**src/rtl/sine_table_pkg.sv**
```systemverilog
// Shared constants and FSM state encoding for the sine-table loader.
package sine_table_pkg;
    localparam int unsigned TABLE_DEPTH = 256;
    localparam int unsigned TABLE_AW    = 8;
    localparam int unsigned TABLE_DW    = 32;

    typedef enum logic [1:0] {
        ST_IDLE,
        ST_WRITE,
        ST_VERIFY,
        ST_DONE
    } state_t;
endpackage

```
**src/rtl/sine_table_loader_if.sv**
```systemverilog
// Word stream plus single RAM port (csb0/web0/wmask0/addr0/din0/dout0) of the sine table.
interface sine_table_loader_if
    import sine_table_pkg::*;
#(
    parameter int unsigned AW = TABLE_AW,
    parameter int unsigned DW = TABLE_DW
);
    logic              s_valid;
    logic [DW-1:0]     s_data;
    logic              s_ready;
    logic              csb0;
    logic              web0;
    logic [DW/8-1:0]   wmask0;
    logic [AW-1:0]     addr0;
    logic [DW-1:0]     din0;
    logic [DW-1:0]     dout0;

    // Loader side: consumes the stream, drives the RAM port
    modport master (
        input  s_valid, s_data, dout0,
        output s_ready, csb0, web0, wmask0, addr0, din0
    );

    // Producer / RAM side
    modport slave (
        output s_valid, s_data, dout0,
        input  s_ready, csb0, web0, wmask0, addr0, din0
    );
endinterface

```
**src/rtl/sine_ram_port_drv.sv**
```systemverilog
// Registers the RAM port pins from a one-cycle issue request (write or read).
module sine_ram_port_drv
    import sine_table_pkg::*;
#(
    parameter int unsigned AW = TABLE_AW,
    parameter int unsigned DW = TABLE_DW
) (
    input  logic              clk,
    input  logic              reset,
    input  logic              clear,
    input  logic              issue,
    input  logic              we,
    input  logic [AW-1:0]     addr,
    input  logic [DW-1:0]     data,
    output logic              csb0,
    output logic              web0,
    output logic [DW/8-1:0]   wmask0,
    output logic [AW-1:0]     addr0,
    output logic [DW-1:0]     din0
);
    localparam int unsigned MW = DW / 8;

    // Port pins: idle values on reset/clear, otherwise follow the request
    always_ff @(posedge clk or negedge reset) begin
        if (!reset) begin
            csb0   <= 1'b1;
            web0   <= 1'b1;
            wmask0 <= '0;
            addr0  <= '0;
            din0   <= '0;
        end else if (clear) begin
            csb0   <= 1'b1;
            web0   <= 1'b1;
            wmask0 <= '0;
            addr0  <= '0;
            din0   <= '0;
        end else begin
            csb0   <= !issue;
            web0   <= !(issue && we);
            wmask0 <= (issue && we) ? {MW{1'b1}} : '0;
            if (issue) begin
                addr0 <= addr;
            end
            if (issue && we) begin
                din0 <= data;
            end
        end
    end
endmodule

```
**src/rtl/sine_table_loader.sv**
```systemverilog
// Streams DEPTH words into the sine-table RAM at addresses 0..DEPTH-1.
// Define SINE_LOADER_VERIFY_EN to add a readback pass that compares a
// checksum of the read data against a checksum of the written data.
module sine_table_loader
    import sine_table_pkg::*;
#(
    parameter int unsigned DEPTH = TABLE_DEPTH,
    parameter int unsigned AW    = TABLE_AW,
    parameter int unsigned DW    = TABLE_DW
) (
    input  logic                 clk,
    input  logic                 reset,
    input  logic                 start,
    input  logic                 abort,
    sine_table_loader_if.master  bus,
    output logic                 busy,
    output logic                 done,
    output logic                 error
);
    localparam int unsigned CW = AW + 1;

    state_t          state, state_n;
    logic [CW-1:0]   cnt, cnt_n;
    logic            ready_n, busy_n, done_n, error_n;
    logic            req_issue, req_we, req_clear;
    logic [AW-1:0]   req_addr;
    logic [DW-1:0]   req_data;
    logic            beat;

`ifdef SINE_LOADER_VERIFY_EN
    logic [DW-1:0]   sum_w, sum_w_n, sum_r, sum_r_n;
`else
    logic            dout0_unused;
    assign dout0_unused = ^bus.dout0;
`endif

    assign beat = bus.s_valid && bus.s_ready;

    // State, counter and registered outputs
    always_ff @(posedge clk or negedge reset) begin
        if (!reset) begin
            state       <= ST_IDLE;
            cnt         <= '0;
            bus.s_ready <= 1'b0;
            busy        <= 1'b0;
            done        <= 1'b0;
            error       <= 1'b0;
`ifdef SINE_LOADER_VERIFY_EN
            sum_w       <= '0;
            sum_r       <= '0;
`endif
        end else begin
            state       <= state_n;
            cnt         <= cnt_n;
            bus.s_ready <= ready_n;
            busy        <= busy_n;
            done        <= done_n;
            error       <= error_n;
`ifdef SINE_LOADER_VERIFY_EN
            sum_w       <= sum_w_n;
            sum_r       <= sum_r_n;
`endif
        end
    end

    // Next state, RAM requests and next output values
    always_comb begin
        state_n   = state;
        cnt_n     = cnt;
        ready_n   = 1'b0;
        error_n   = error;
        req_issue = 1'b0;
        req_we    = 1'b0;
        req_addr  = cnt[AW-1:0];
        req_data  = bus.s_data;
`ifdef SINE_LOADER_VERIFY_EN
        sum_w_n   = sum_w;
        sum_r_n   = sum_r;
`endif
        if (abort) begin
            state_n = ST_IDLE;
        end else begin
            case (state)
                ST_IDLE: begin
                    if (start) begin
                        state_n = ST_WRITE;
                        cnt_n   = '0;
                        ready_n = 1'b1;
                        error_n = 1'b0;
`ifdef SINE_LOADER_VERIFY_EN
                        sum_w_n = '0;
                        sum_r_n = '0;
`endif
                    end
                end
                ST_WRITE: begin
                    if (cnt == CW'(DEPTH)) begin
                        // Last write is on the port this cycle; move on
                        cnt_n = '0;
`ifdef SINE_LOADER_VERIFY_EN
                        state_n   = ST_VERIFY;
                        req_issue = 1'b1;
                        req_addr  = '0;
`else
                        state_n   = ST_DONE;
`endif
                    end else begin
                        ready_n = 1'b1;
                        if (beat) begin
                            req_issue = 1'b1;
                            req_we    = 1'b1;
                            cnt_n     = cnt + CW'(1);
                            ready_n   = (cnt != CW'(DEPTH - 1));
`ifdef SINE_LOADER_VERIFY_EN
                            sum_w_n   = sum_w + bus.s_data;
`endif
                        end
                    end
                end
                ST_VERIFY: begin
`ifdef SINE_LOADER_VERIFY_EN
                    // cnt = cycles spent here; dout0 holds the read issued one cycle earlier
                    cnt_n = cnt + CW'(1);
                    if (cnt < CW'(DEPTH - 1)) begin
                        req_issue = 1'b1;
                        req_addr  = AW'(cnt + CW'(1));
                    end
                    if (cnt != '0) begin
                        sum_r_n = sum_r + bus.dout0;
                    end
                    if (cnt == CW'(DEPTH)) begin
                        state_n = ST_DONE;
                        error_n = ((sum_r + bus.dout0) != sum_w);
                    end
`else
                    state_n = ST_IDLE;
`endif
                end
                ST_DONE: begin
                    state_n = ST_IDLE;
                end
                default: begin
                    state_n = ST_IDLE;
                end
            endcase
        end
`ifndef SINE_LOADER_VERIFY_EN
        error_n = 1'b0;
`endif
        busy_n    = (state_n != ST_IDLE);
        done_n    = (state_n == ST_DONE);
        req_clear = (state_n == ST_IDLE);
    end

    sine_ram_port_drv #(
        .AW (AW),
        .DW (DW)
    ) u_port (
        .clk    (clk),
        .reset  (reset),
        .clear  (req_clear),
        .issue  (req_issue),
        .we     (req_we),
        .addr   (req_addr),
        .data   (req_data),
        .csb0   (bus.csb0),
        .web0   (bus.web0),
        .wmask0 (bus.wmask0),
        .addr0  (bus.addr0),
        .din0   (bus.din0)
    );
endmodule

```
**src/flat_wrapper.sv**
```systemverilog
// flat-port wrapper written by rule: the top's interface ports become plain ports
module sine_table_loader_flat import sine_table_pkg::*;
#(
    parameter int unsigned DEPTH = TABLE_DEPTH,
    parameter int unsigned AW    = TABLE_AW,
    parameter int unsigned DW    = TABLE_DW
)
  (clk, reset, start, abort, busy, done, error, bus_s_valid, bus_s_data, bus_dout0, bus_s_ready, bus_csb0, bus_web0, bus_wmask0, bus_addr0, bus_din0);
  sine_table_loader_if #(.AW(AW), .DW(DW)) bus_i ();
  input  logic clk;
  input  logic reset;
  input  logic start;
  input  logic abort;
  output logic busy;
  output logic done;
  output logic error;
  input wire logic [$bits(bus_i.s_valid)-1:0] bus_s_valid;
  input wire logic [$bits(bus_i.s_data)-1:0] bus_s_data;
  input wire logic [$bits(bus_i.dout0)-1:0] bus_dout0;
  output wire logic [$bits(bus_i.s_ready)-1:0] bus_s_ready;
  output wire logic [$bits(bus_i.csb0)-1:0] bus_csb0;
  output wire logic [$bits(bus_i.web0)-1:0] bus_web0;
  output wire logic [$bits(bus_i.wmask0)-1:0] bus_wmask0;
  output wire logic [$bits(bus_i.addr0)-1:0] bus_addr0;
  output wire logic [$bits(bus_i.din0)-1:0] bus_din0;
  assign bus_i.s_valid = bus_s_valid;
  assign bus_i.s_data = bus_s_data;
  assign bus_i.dout0 = bus_dout0;
  assign bus_s_ready = bus_i.s_ready;
  assign bus_csb0 = bus_i.csb0;
  assign bus_web0 = bus_i.web0;
  assign bus_wmask0 = bus_i.wmask0;
  assign bus_addr0 = bus_i.addr0;
  assign bus_din0 = bus_i.din0;
  sine_table_loader #(.DEPTH(DEPTH), .AW(AW), .DW(DW)) u_core (.clk(clk), .reset(reset), .start(start), .abort(abort), .bus(bus_i), .busy(busy), .done(done), .error(error));
endmodule
```
**config.mk**
```make
export PLATFORM = ihp-sg13g2
export DESIGN_NAME = sine_table_loader_flat
export DESIGN_NICKNAME = d
export VERILOG_FILES = /design/src/rtl/sine_table_pkg.sv /design/src/rtl/sine_table_loader_if.sv /design/src/rtl/sine_ram_port_drv.sv /design/src/rtl/sine_table_loader.sv /design/src/flat_wrapper.sv
export SDC_FILE = /design/constraint.sdc
export NUM_CORES = 1
export LEC_CHECK = 0
export ABC_CLOCK_PERIOD_IN_PS = 1250
export BUFFER_PORTS_ARGS = -buffer_cell sg13g2_buf_2
export CORE_ASPECT_RATIO = 1.75
export CORE_MARGIN = 20
export CORE_UTILIZATION = 48
export DETAILED_ROUTE_END_ITERATION = 6
export HOLD_SLACK_MARGIN = 0.02
export MAX_ROUTING_LAYER = Metal4
export PLACE_DENSITY = 0.82
export SYNTH_ARGS = -nofsm -noshare
export SYNTH_HDL_FRONTEND = slang
export SYNTH_SLANG_ARGS = --single-unit
```
**constraint.sdc**
```tcl
create_clock -name clk -period 1.25 [get_ports clk]
set_input_delay 0.0625 -clock clk [delete_from_list [all_inputs] [get_ports clk]]
set_output_delay 0.0625 -clock clk [all_outputs]
set_load 0.02 [all_outputs]
```
==> metrics, run 1 <==
hpwl dp 7.72 mm; YS warnings 1; post-route ant nets 0; CTS tree built; First-pass DRT Iterations 5; Clock Latency Late Sink 0.23 ns; WL Metal4 253 um; Critical Path Fanout Max 6; Worst-path clk slew 0.05 ns; Cell Area, Synth 0.00447 mm2; final WL 10.0 mm; Core Util, Final 66.5%; wl on Metal2 6.52 mm; Cell variety after synth 27; antenna violations before repair 0; vias per inst 5.41; outcome finished clean; hold crit path type primary input to flip-flop; Top Ports 119; vias in the first global route 2,166; internal power 2.89 mW; pin count of the biggest net entering global routing 9; Fmax 0.839 GHz; total chip power 3.51 mW; Root Buffer buf_4; area of the multi-input gates 0.00133 mm2; commonest non-fill, non-tap cell in the layout buf_2; Critical Path RT 1.37 ns; Hold Fails Final Rpt 0; nets 479; skew final 0.00755 ns; Via Count 2,220; RSZ-0062 raised after global routing yes; WL Metal3 3.23 mm; power share of the combinational group 10.7%; net count after synthesis 329; MaxCap Viol Count 0; critical path class flip-flop to flip-flop; Placed Area 0.00531 mm2; worst rel slew slack 91.4%; number of port buffers 85; P per Cell Area 583 mW/mm2; Clk pwr share 17.7%; sw frac 17.5%; sequential-to-total area share from yosys stat 59.2%; Placeable Area 0.00904 mm2; chip height 168 um; Global Route Usage Sum 10.5%; switching power 0.615 mW; row count 33; CP Launch Type flip-flop; Starting DRT DRC Count 149; GPL Wtd Cong 0.621; n_taps 0; Top Layer Used Metal4; area grow syn2layout 34.5%; area leader, netlist dfrbpq_1; global-route wire length before repair 15.3 mm; # DRC 0; TritonCTS Sinks 54; final cycle utilization of the critical path 95.4%; n_diodes 0; count of final setup violators 0; worst-case clock buffer depth 2; GR Overflow Total 0; Hold WS 0.0385 ns; Worst Tran Pin Value 0.214 ns; Area contributors post-synth dfrbpq_1 (59%), o21ai_1 (7.9%), inv_1 (5.8%); Die Area 0.0189 mm2; Die W 113 um; Post-Syn Instances 260; max-slew violation count 0; min Tclk post-route 1.19 ns; CP Capture Type flip-flop; Fill cells 429; register bit count reported by yosys 54; Initial Util 49.4%; Design Area, Final 0.00601 mm2; Syn Area/Cell 17.2 um2; CTS Buf Count 9; Register Area 0.00265 mm2; commonest cells after routing, fill and taps aside buf_2 (92), dfrbpq_1 (54), inv_1 (50); Max VDD drop 8580 uV; per-cell routed wire length 24.4 um; htree depth 3; Leak Pwr 235 nW; share of cells above drive strength 1 31.7%; Synth top area share 59.2%; max-fanout violation count 0; Fin Setup TNS 0 ns; sequential power share 71.6%; Critical Path AT 1.31 ns
-- cells by family after synthesis --
kind of cell	after synthesis	share of synthesized area, %
compound gates	61	13.2
buf+inv	64	11.0
flops	54	59.2
other cells	1	0.162
simple gates	80	16.5
-- final timing paths --
check                                             from                endpoint  slack, ns  cells after the start
worst max-delay path                     u_core.cnt[7]           u_core.cnt[6]       0.06                      6
worst min-delay path                             start      u_core.bus.s_ready       0.04                      3
max in group asynchronous                        reset      u_core.bus.s_ready       0.77                      3
worst min register to register  u_core.u_port.din0[27]  u_core.u_port.din0[27]       0.29                      2
worst max register to register           u_core.cnt[7]           u_core.cnt[6]       0.06                      6
min in group asynchronous                        reset  u_core.u_port.din0[31]       0.07                      1
-- final cells by class --
cell class	instances	area share [%]
Sequential cell	54	44.0
Timing Repair Buffer	155	27.1
Multi-Input combinational cell	141	22.1
Tie cell	1	0.121
Inverter	48	4.35
Clock inverter	2	0.181
Clock buffer	9	2.17
-- layer usage --
layer | GRT usage (%) | vias to the layer above
Metal1 | - | 1168
Metal2 | 23.7 | 1002
Metal3 | 8.39 | 50
Metal4 | 0.0750 | 0
Metal5 | - | -
-- synth_stat cells --
master and count:
o21ai_1 39, nor3_1 1, or2_1 1, a21oi_2 2, nand2b_1 1, tielo 1
nand2_1 23, and4_2 1, nand4_1 4, buf_8 6, dfrbpq_1 54, and2_1 3
buf_4 2, nor2b_1 3, nor4_1 2, nand2_2 16, inv_1 48, a21oi_1 8
nor4_2 1, nor2_2 1, nand3_1 6, nor2_1 14, nor3_2 1, a21o_1 2
nand2b_2 2, a22oi_1 10, buf_1 8
-- worst max-delay path: stages (launching register included) --
cell	delay, ns
dfrbpq_1	0.21
nor3_1	0.11
nand4_1	0.20
buf_1	0.17
and2_1	0.13
a21oi_2	0.13
a21o_1	0.13
-- sequential cells by signal, summed over array words and instances, names as in the netlist --
| name | flops |
|---|---|
| u_core.bus.s_ready | 1 |
| u_core.cnt | 9 |
| u_core.done | 1 |
| u_core.state | 1 |
| u_core.u_port.addr0 | 8 |
| u_core.u_port.din0 | 32 |
| u_core.u_port.web0 | 1 |
| u_core.u_port.wmask0 | 1 |
-- power by group through the flow --
stage	sequential [mW]	combinational (mW)	clock (mW)
after floorplan	2.53	0.224	0
after global placement	2.54	0.291	0
after detailed placement	2.54	0.304	0
after CTS	2.51	0.369	0.643
after global routing	2.51	0.411	0.691
final	2.51	0.374	0.622
-- metrics by stage --
stage / worst slack, ns / cells
6_report: 0.0580 / 410
5_1_grt: -0.000464 / 410
4_1_cts: 0.0331 / 409
3_5_place_dp: 0.0505 / 365
3_3_place_gp: 0.0912 / 365
2_1_floorplan: 0.213 / 260
-- repair_timing --
action                                 CTS  global route
resized for setup                        0             3
endpoints found under the hold margin   33             0
setup endpoints to repair                0            20
setup buffers                            0             1
hold buffers                            33             0
No activity file was read; power rests on OpenSTA's default activity.
==> run 2: changes to the inputs <==
--- a/config.mk
+++ b/config.mk
@@ -5,6 +5,7 @@
 export SDC_FILE = /design/constraint.sdc
 export NUM_CORES = 1
 export LEC_CHECK = 0
+export ABC_AREA = 1
 export ABC_CLOCK_PERIOD_IN_PS = 1250
 export BUFFER_PORTS_ARGS = -buffer_cell sg13g2_buf_2
 export CORE_ASPECT_RATIO = 1.75
@@ -13,7 +14,7 @@
 export DETAILED_ROUTE_END_ITERATION = 6
 export HOLD_SLACK_MARGIN = 0.02
 export MAX_ROUTING_LAYER = Metal4
-export PLACE_DENSITY = 0.82
+export PLACE_DENSITY = 0.83
 export SYNTH_ARGS = -nofsm -noshare
 export SYNTH_HDL_FRONTEND = slang
 export SYNTH_SLANG_ARGS = --single-unit
==> run 2 against run 1 <==
Against the previous run:
- global-route usage increased by 0.21 points
- count of clock-buffer cells in the layout unchanged
- non-clock buffer count decreased by 7
- largest cell class unchanged
- largest power group unchanged
==> metrics, run 2 <==
outcome finished clean; sequential-to-total area share from yosys stat 61.5% (+2.3 points); final WL 10.5 mm (+5.0%); Finished Layout Cells 411 (+0.24%); Top Ports 119 (unchanged); min Tclk post-route 1.20 ns (+0.00894 ns); CP Launch Type primary input; CTS Buf Count 9 (unchanged); crit path cell chain dlygate4sd3_1 > buf_2 > inv_1 > nand2_2 > nor2_2 > nand2_2 > inv_4 > buf_4 > buf_4 > nand2_1 > o21ai_1; commonest non-fill, non-tap cell in the layout buf_2; count of final setup violators 0 (unchanged); # DRC 0 (unchanged); WL Metal4 486 um (+92%); Die W 112 um (-1.2%); CP Capture Type flip-flop; n_taps 0 (unchanged); Initial Util 50.1% (+0.62 points); Clock Latency Late Sink 0.23 ns (about the same); Hold Fails Final Rpt 0 (unchanged); worst rel slew slack 90.7% (-0.75 points); Placeable Area 0.00859 mm2 (-5.0%); Largest regs u_core.u_port.din0: 32 flops, u_core.cnt: 9 flops, u_core.u_port.addr0: 8 flops; max-slew violation count 0 (unchanged); Critical Path Fanout Max 8 (+2); vias per inst 5.50 (+1.5%); total chip power 3.40 mW (-3.1%); GR Overflow Total 0 (unchanged); Register Area 0.00266 mm2 (+0.41%); Cell variety after synth 20 (-26%); YS warnings 1 (unchanged); WL Metal3 3.44 mm (+6.6%); vias in the first global route 2,209 (+2.0%); Global Route Usage Sum 10.7% (+0.21 points); Worst Tran Pin Value 0.233 ns (+0.0188 ns); chip height 165 um (-1.5%); Fmax 0.833 GHz (-0.74%); wl on Metal2 6.58 mm (+0.91%); area leader, netlist dfrbpq_1; Fill cells 380 (-11%); Critical Path AT 1.29 ns (-0.02 ns); most frequent cell after synthesis dfrbpq_1; htree depth 3 (unchanged); First-pass DRT Iterations 4 (-1); commonest cells after routing, fill and taps aside buf_2 (90), inv_1 (52), nand2_1 (51); TritonCTS Sinks 54 (unchanged); Starting DRT DRC Count 170 (+14%); Fin Setup TNS 0 ns (unchanged); Synth top area share 61.5% (+2.3 points); post-route ant nets 0 (unchanged); share of cells above drive strength 1 29.4% (-2.3 points); area of the multi-input gates 0.00121 mm2 (-9.0%); Die Area 0.0184 mm2 (-2.7%); Syn Area/Cell 16.2 um2 (-5.6%); Cell Area, Synth 0.00430 mm2 (-3.8%); Post-Syn Instances 265 (+1.9%); Largest register FFs 32 (unchanged); GPL Wtd Cong 0.647 (+4.1%); critical path class primary input to flip-flop; worst-case clock buffer depth 2 (unchanged); Area contributors post-synth dfrbpq_1 (61%), o21ai_1 (8.9%), nand2_1 (8.6%); Synth Flop Type dfrbpq_1; net count after synthesis 334 (+1.5%); Root Buffer buf_4; pin count of the biggest net entering global routing 9 (unchanged); Via Count 2,259 (+1.8%); worst setup margin 0.0491 ns (-0.00894 ns); number of port buffers 85 (unchanged); largest register by flop count u_core.u_port.din0; final cycle utilization of the critical path 96.1% (+0.72 points); max-fanout violation count 0 (unchanged); CTS tree built; P per Cell Area 577 mW/mm2 (-0.97%); MaxCap Viol Count 0 (unchanged); slowest CP cell dlygate4sd3_1; skew final 0.00455 ns (-0.00301 ns); antenna violations before repair 0 (unchanged); n_diodes 0 (unchanged); RSZ-0062 raised after global routing yes; global-route wire length before repair 15.1 mm (-1.2%); CP peak stage delay 0.36 ns (+0.15 ns); Cells after DPL 361 (-1.1%); Worst-path clk slew 0.05 ns (about the same); Max VDD drop 6570 uV (-23%); Leak Pwr 218 nW (-7.5%); row count 32 (-3.0%); register bit count reported by yosys 54 (unchanged); hold crit path type primary input to async pin; area grow syn2layout 36.7%; per-cell routed wire length 25.5 um (+4.8%); Post-synth top cells dfrbpq_1 (54), inv_1 (51), nand2_1 (51); hpwl dp 7.18 mm (-6.9%); nets 480 (+0.21%); Core Util, Final 68.4% (+1.9 points); Critical Path RT 1.33 ns (-0.04 ns); Place WS 0.0461 ns (-0.00435 ns)
run 2: metrics by stage:
stage / hold slack [ns] / cell area (um2)
2_1_floorplan: 0.115 / 4300
3_3_place_gp: 0.185 / 5110
3_5_place_dp: 0.188 / 5110
4_1_cts: 0.0201 / 5750
5_1_grt: 0.0307 / 5880
6_report: 0.0393 / 5880
run 2: worst max-delay path: cells and delay by family:
family          cells  cell delay [ns]
compound gates      1             0.08
buf+inv             6             0.78
simple gates        4             0.34
run 2: path summary, 6_finish.rpt:
kind	slack (ns)	from	end	cells after the start
worst max-delay path	0.05	abort	u_core.u_port.din0[12]	11
worst min-delay path	0.04	reset	u_core.u_port.addr0[1]	1
worst max register to register	0.05	u_core.cnt[6]	u_core.cnt[7]	11
worst min register to register	0.30	u_core.u_port.addr0[5]	u_core.u_port.addr0[5]	2
max in group asynchronous	0.76	reset	u_core.u_port.din0[16]	3
min in group clk	0.08	bus_s_data[12]	u_core.u_port.din0[12]	3
run 2: cell type report:
cell class / count / share of cell area, %
clock buffer: 9 / 2.22
clock inverter: 2 / 0.185
inverter: 54 / 5.25
multi-input combinational: 143 / 20.5
sequential: 54 / 45.2
tie: 1 / 0.123
timing repair buffer: 148 / 26.5
run 2: cells by family (layout without fill, tap and decap cells):
kind of cell           count (synthesis)  after routing  share of synthesized area [%]
and+or+nand+nor                       89             89                           16.3
AOI/OAI and AO/OA                     54             54                           11.4
buffers and inverters                 67            213                           10.7
DFF                                   54             54                           61.5
other                                  1              1                          0.169
run 2: timing repair:
item / CTS / global route
hold endpoints to repair: 31 / 1
hold buffers: 31 / 1
setup endpoints to repair: 0 / 31
gates resized for setup: 0 / 17
setup buffers: 0 / 7
run 2: routing by layer:
metal / part of all wire, % / global-route usage [%]
Metal5: 0 / -
Metal3: 33 / 8.63
Metal4: 4.6 / 0.295
Metal2: 63 / 24.0
run 2: power by group:
part	internal (mW)	switching (mW)
logic	0.148	0.159
clock network	0.271	0.359
registers	2.42	0.0394
total	2.84	0.558
==> run 3: changes to the inputs <==
--- a/config.mk
+++ b/config.mk
@@ -7,7 +7,7 @@
 export LEC_CHECK = 0
 export ABC_AREA = 1
 export ABC_CLOCK_PERIOD_IN_PS = 1250
-export BUFFER_PORTS_ARGS = -buffer_cell sg13g2_buf_2
+export BUFFER_PORTS_ARGS = -buffer_cell sg13g2_buf_4
 export CORE_ASPECT_RATIO = 1.75
 export CORE_MARGIN = 20
 export CORE_UTILIZATION = 48
==> run 3 against run 2 <==
Against the previous run:
- global-route usage increased by 0.33 points
- sequential cell count unchanged
- cell area increased by 7.6%
- die area unchanged
- sequential share of layout area decreased by 3.3 points
- via count decreased by 0.35%
- sequential power about the same
- wire length decreased by 0.80%
- non-clock buffer count decreased by 3
- hold slack improved by 0.080 ns
- maximum frequency increased by 0.22%
- total power increased by 1.1%
- critical path type is now flip-flop to flip-flop
- largest power group unchanged
==> metrics, run 3 (synthesis gave the netlist of run 2 again) <==
outcome finished clean; Largest regs u_core.u_port.din0: 32 flops, u_core.cnt: 9 flops, u_core.u_port.addr0: 8 flops; share of cells above drive strength 1 27.2% (-2.2 points); CP Launch Type flip-flop; CTS tree built; MaxCap Viol Count 0 (unchanged); Register Area 0.00265 mm2 (-0.41%); Critical Path AT 1.28 ns (about the same); HP Start start; per-cell routed wire length 25.5 um (about the same); hold crit path type primary input to flip-flop; Worst-path clk slew 0.05 ns (about the same); worst setup margin 0.0517 ns (+0.00266 ns); Via Count 2,251 (-0.35%); Leak Pwr 202 nW (-7.1%); Fmax 0.835 GHz (+0.22%); Hold Fails Final Rpt 0 (unchanged); worst-case clock buffer depth 2 (unchanged); pin count of the biggest net entering global routing 9 (unchanged); largest register by flop count u_core.u_port.din0; CP Capture Type flip-flop; post-route ant nets 0 (unchanged); Hold WS 0.119 ns (+0.0801 ns); hold depth 4; Core Util, Final 73.6% (+5.2 points); Initial Util 50.1% (unchanged); # DRC 0 (unchanged); Die Area 0.0184 mm2 (unchanged); final WL 10.4 mm (-0.80%); Starting DRT DRC Count 124 (-27%); R2R depth 8 (-3); antenna violations before repair 0 (unchanged); reg2reg start u_core.cnt[8]; max-fanout violation count 0 (unchanged); final cycle utilization of the critical path 95.9% (-0.21 points); commonest cells after routing, fill and taps aside buf_4 (95), dfrbpq_1 (54), inv_1 (53); Finished Layout Cells 408 (-0.73%); Critical Path Fanout Max 8 (unchanged); Worst Tran Pin Value 0.236 ns (+0.00311 ns); TritonCTS Sinks 54 (unchanged); Max VDD drop 3340 uV (-49%); Critical Path RT 1.34 ns (about the same); critical path class flip-flop to flip-flop; htree depth 3 (unchanged); area of the multi-input gates 0.00120 mm2 (-0.60%); n_taps 0 (unchanged); global-route wire length before repair 15.7 mm (+3.6%); First-pass DRT Iterations 4 (unchanged); GPL Wtd Cong 0.643 (-0.49%); area grow syn2layout 47.0%; hpwl dp 7.30 mm (+1.6%); chip height 165 um (unchanged); vias per inst 5.52 (+0.38%); CTS Buf Count 9 (unchanged); max-slew violation count 0 (unchanged); Global Route Usage Sum 11.1% (+0.33 points); RSZ-0062 raised after global routing yes; Largest register FFs 32 (unchanged); min Tclk post-route 1.20 ns (-0.00266 ns); n_diodes 0 (unchanged); number of port buffers 85 (unchanged); count of final setup violators 0 (unchanged); Top Ports 119 (unchanged); Hold EP u_core.bus.s_ready; worst rel slew slack 90.6% (-0.12 points); nets 477 (-0.63%); R2R setup slack 0.05 ns (about the same); Place WS 0.0755 ns (+0.0294 ns); P per Cell Area 543 mW/mm2 (-6.0%); Die W 112 um (unchanged); Cells after DPL 361 (unchanged); Worst R2R End u_core.u_port.din0[12]; Placeable Area 0.00859 mm2 (unchanged); Root Buffer buf_4; skew final 0.00425 ns (-0.000295 ns); Placed Area 0.00559 mm2 (+9.5%); Clock Latency Late Sink 0.23 ns (about the same); GR Overflow Total 0 (unchanged); row count 32 (unchanged); commonest non-fill, non-tap cell in the layout buf_4; Design Area, Final 0.00633 mm2 (+7.6%); vias in the first global route 2,273 (+2.9%); Fill cells 348 (-8.4%)
-- run 3: changes by cell type in the layout (fill, tap and decap cells not counted), moves of 2 or more --
cell,before,now
buf_2,90,3
dlygate4sd3_1,32,34
buf_1,23,20
dfrbpq_1,48,54
buf_4,11,95
dfrbpq_2,6,0
-- run 3: final cells by class --
cell class	count	share of cell area, %
multi-input combinational	143	19.0
inverter	54	4.85
sequential	54	41.8
clock buffer	9	2.07
timing repair buffer	145	32.0
clock inverter	2	0.172
tie	1	0.115
-- run 3: worst max-delay path, cell delays in order (launching register included) --
cell	delay (ns)
dfrbpq_1	0.21
inv_1	0.05
nor3_1	0.09
nor2b_2	0.15
inv_1	0.06
nand2_2	0.08
nand2_2	0.14
buf_4	0.14
o21ai_1	0.14
-- run 3: layer usage --
layer	track usage (%)	wire length, um
Metal2	24.7	6440
Metal4	0.724	480
Metal5	-	0
Metal3	8.65	3500
-- run 3: how the worst max path moves through the flow --
| stage | depth (start not counted) | end | start |
|---|---|---|---|
| 5_1_grt | 8 | u_core.u_port.din0[12] | u_core.cnt[5] |
| 3_5_place_dp | 8 | u_core.u_port.din0[30] | u_core.cnt[8] |
| 6_report | 8 | u_core.u_port.din0[12] | u_core.cnt[8] |
| 4_1_cts | 8 | u_core.u_port.din0[15] | u_core.cnt[8] |
| 3_3_place_gp | 8 | u_core.u_port.din0[13] | u_core.cnt[5] |
| 2_1_floorplan | 7 | u_core.u_port.addr0[1] | u_core.state[0] |
-- run 3: stage by stage --
step	total power, mW	setup TNS [ns]
detailed placement	2.75	0
global placement	2.74	0
CTS	3.42	0
floorplan	2.60	0
global route	3.53	-0.107
finish	3.43	0
-- run 3: power breakdown --
part           internal (mW)  switching (mW)
clock network          0.271           0.364
logic                  0.185           0.162
registers               2.41          0.0360
total                   2.87           0.561
-- run 3: timing repair --
item                                   in CTS  in global routing
endpoints found under the hold margin      35                  0
hold buffers                               34                  0
gates resized for setup                     0                  7
setup buffers                               0                  2
setup endpoints to repair                   0                 30
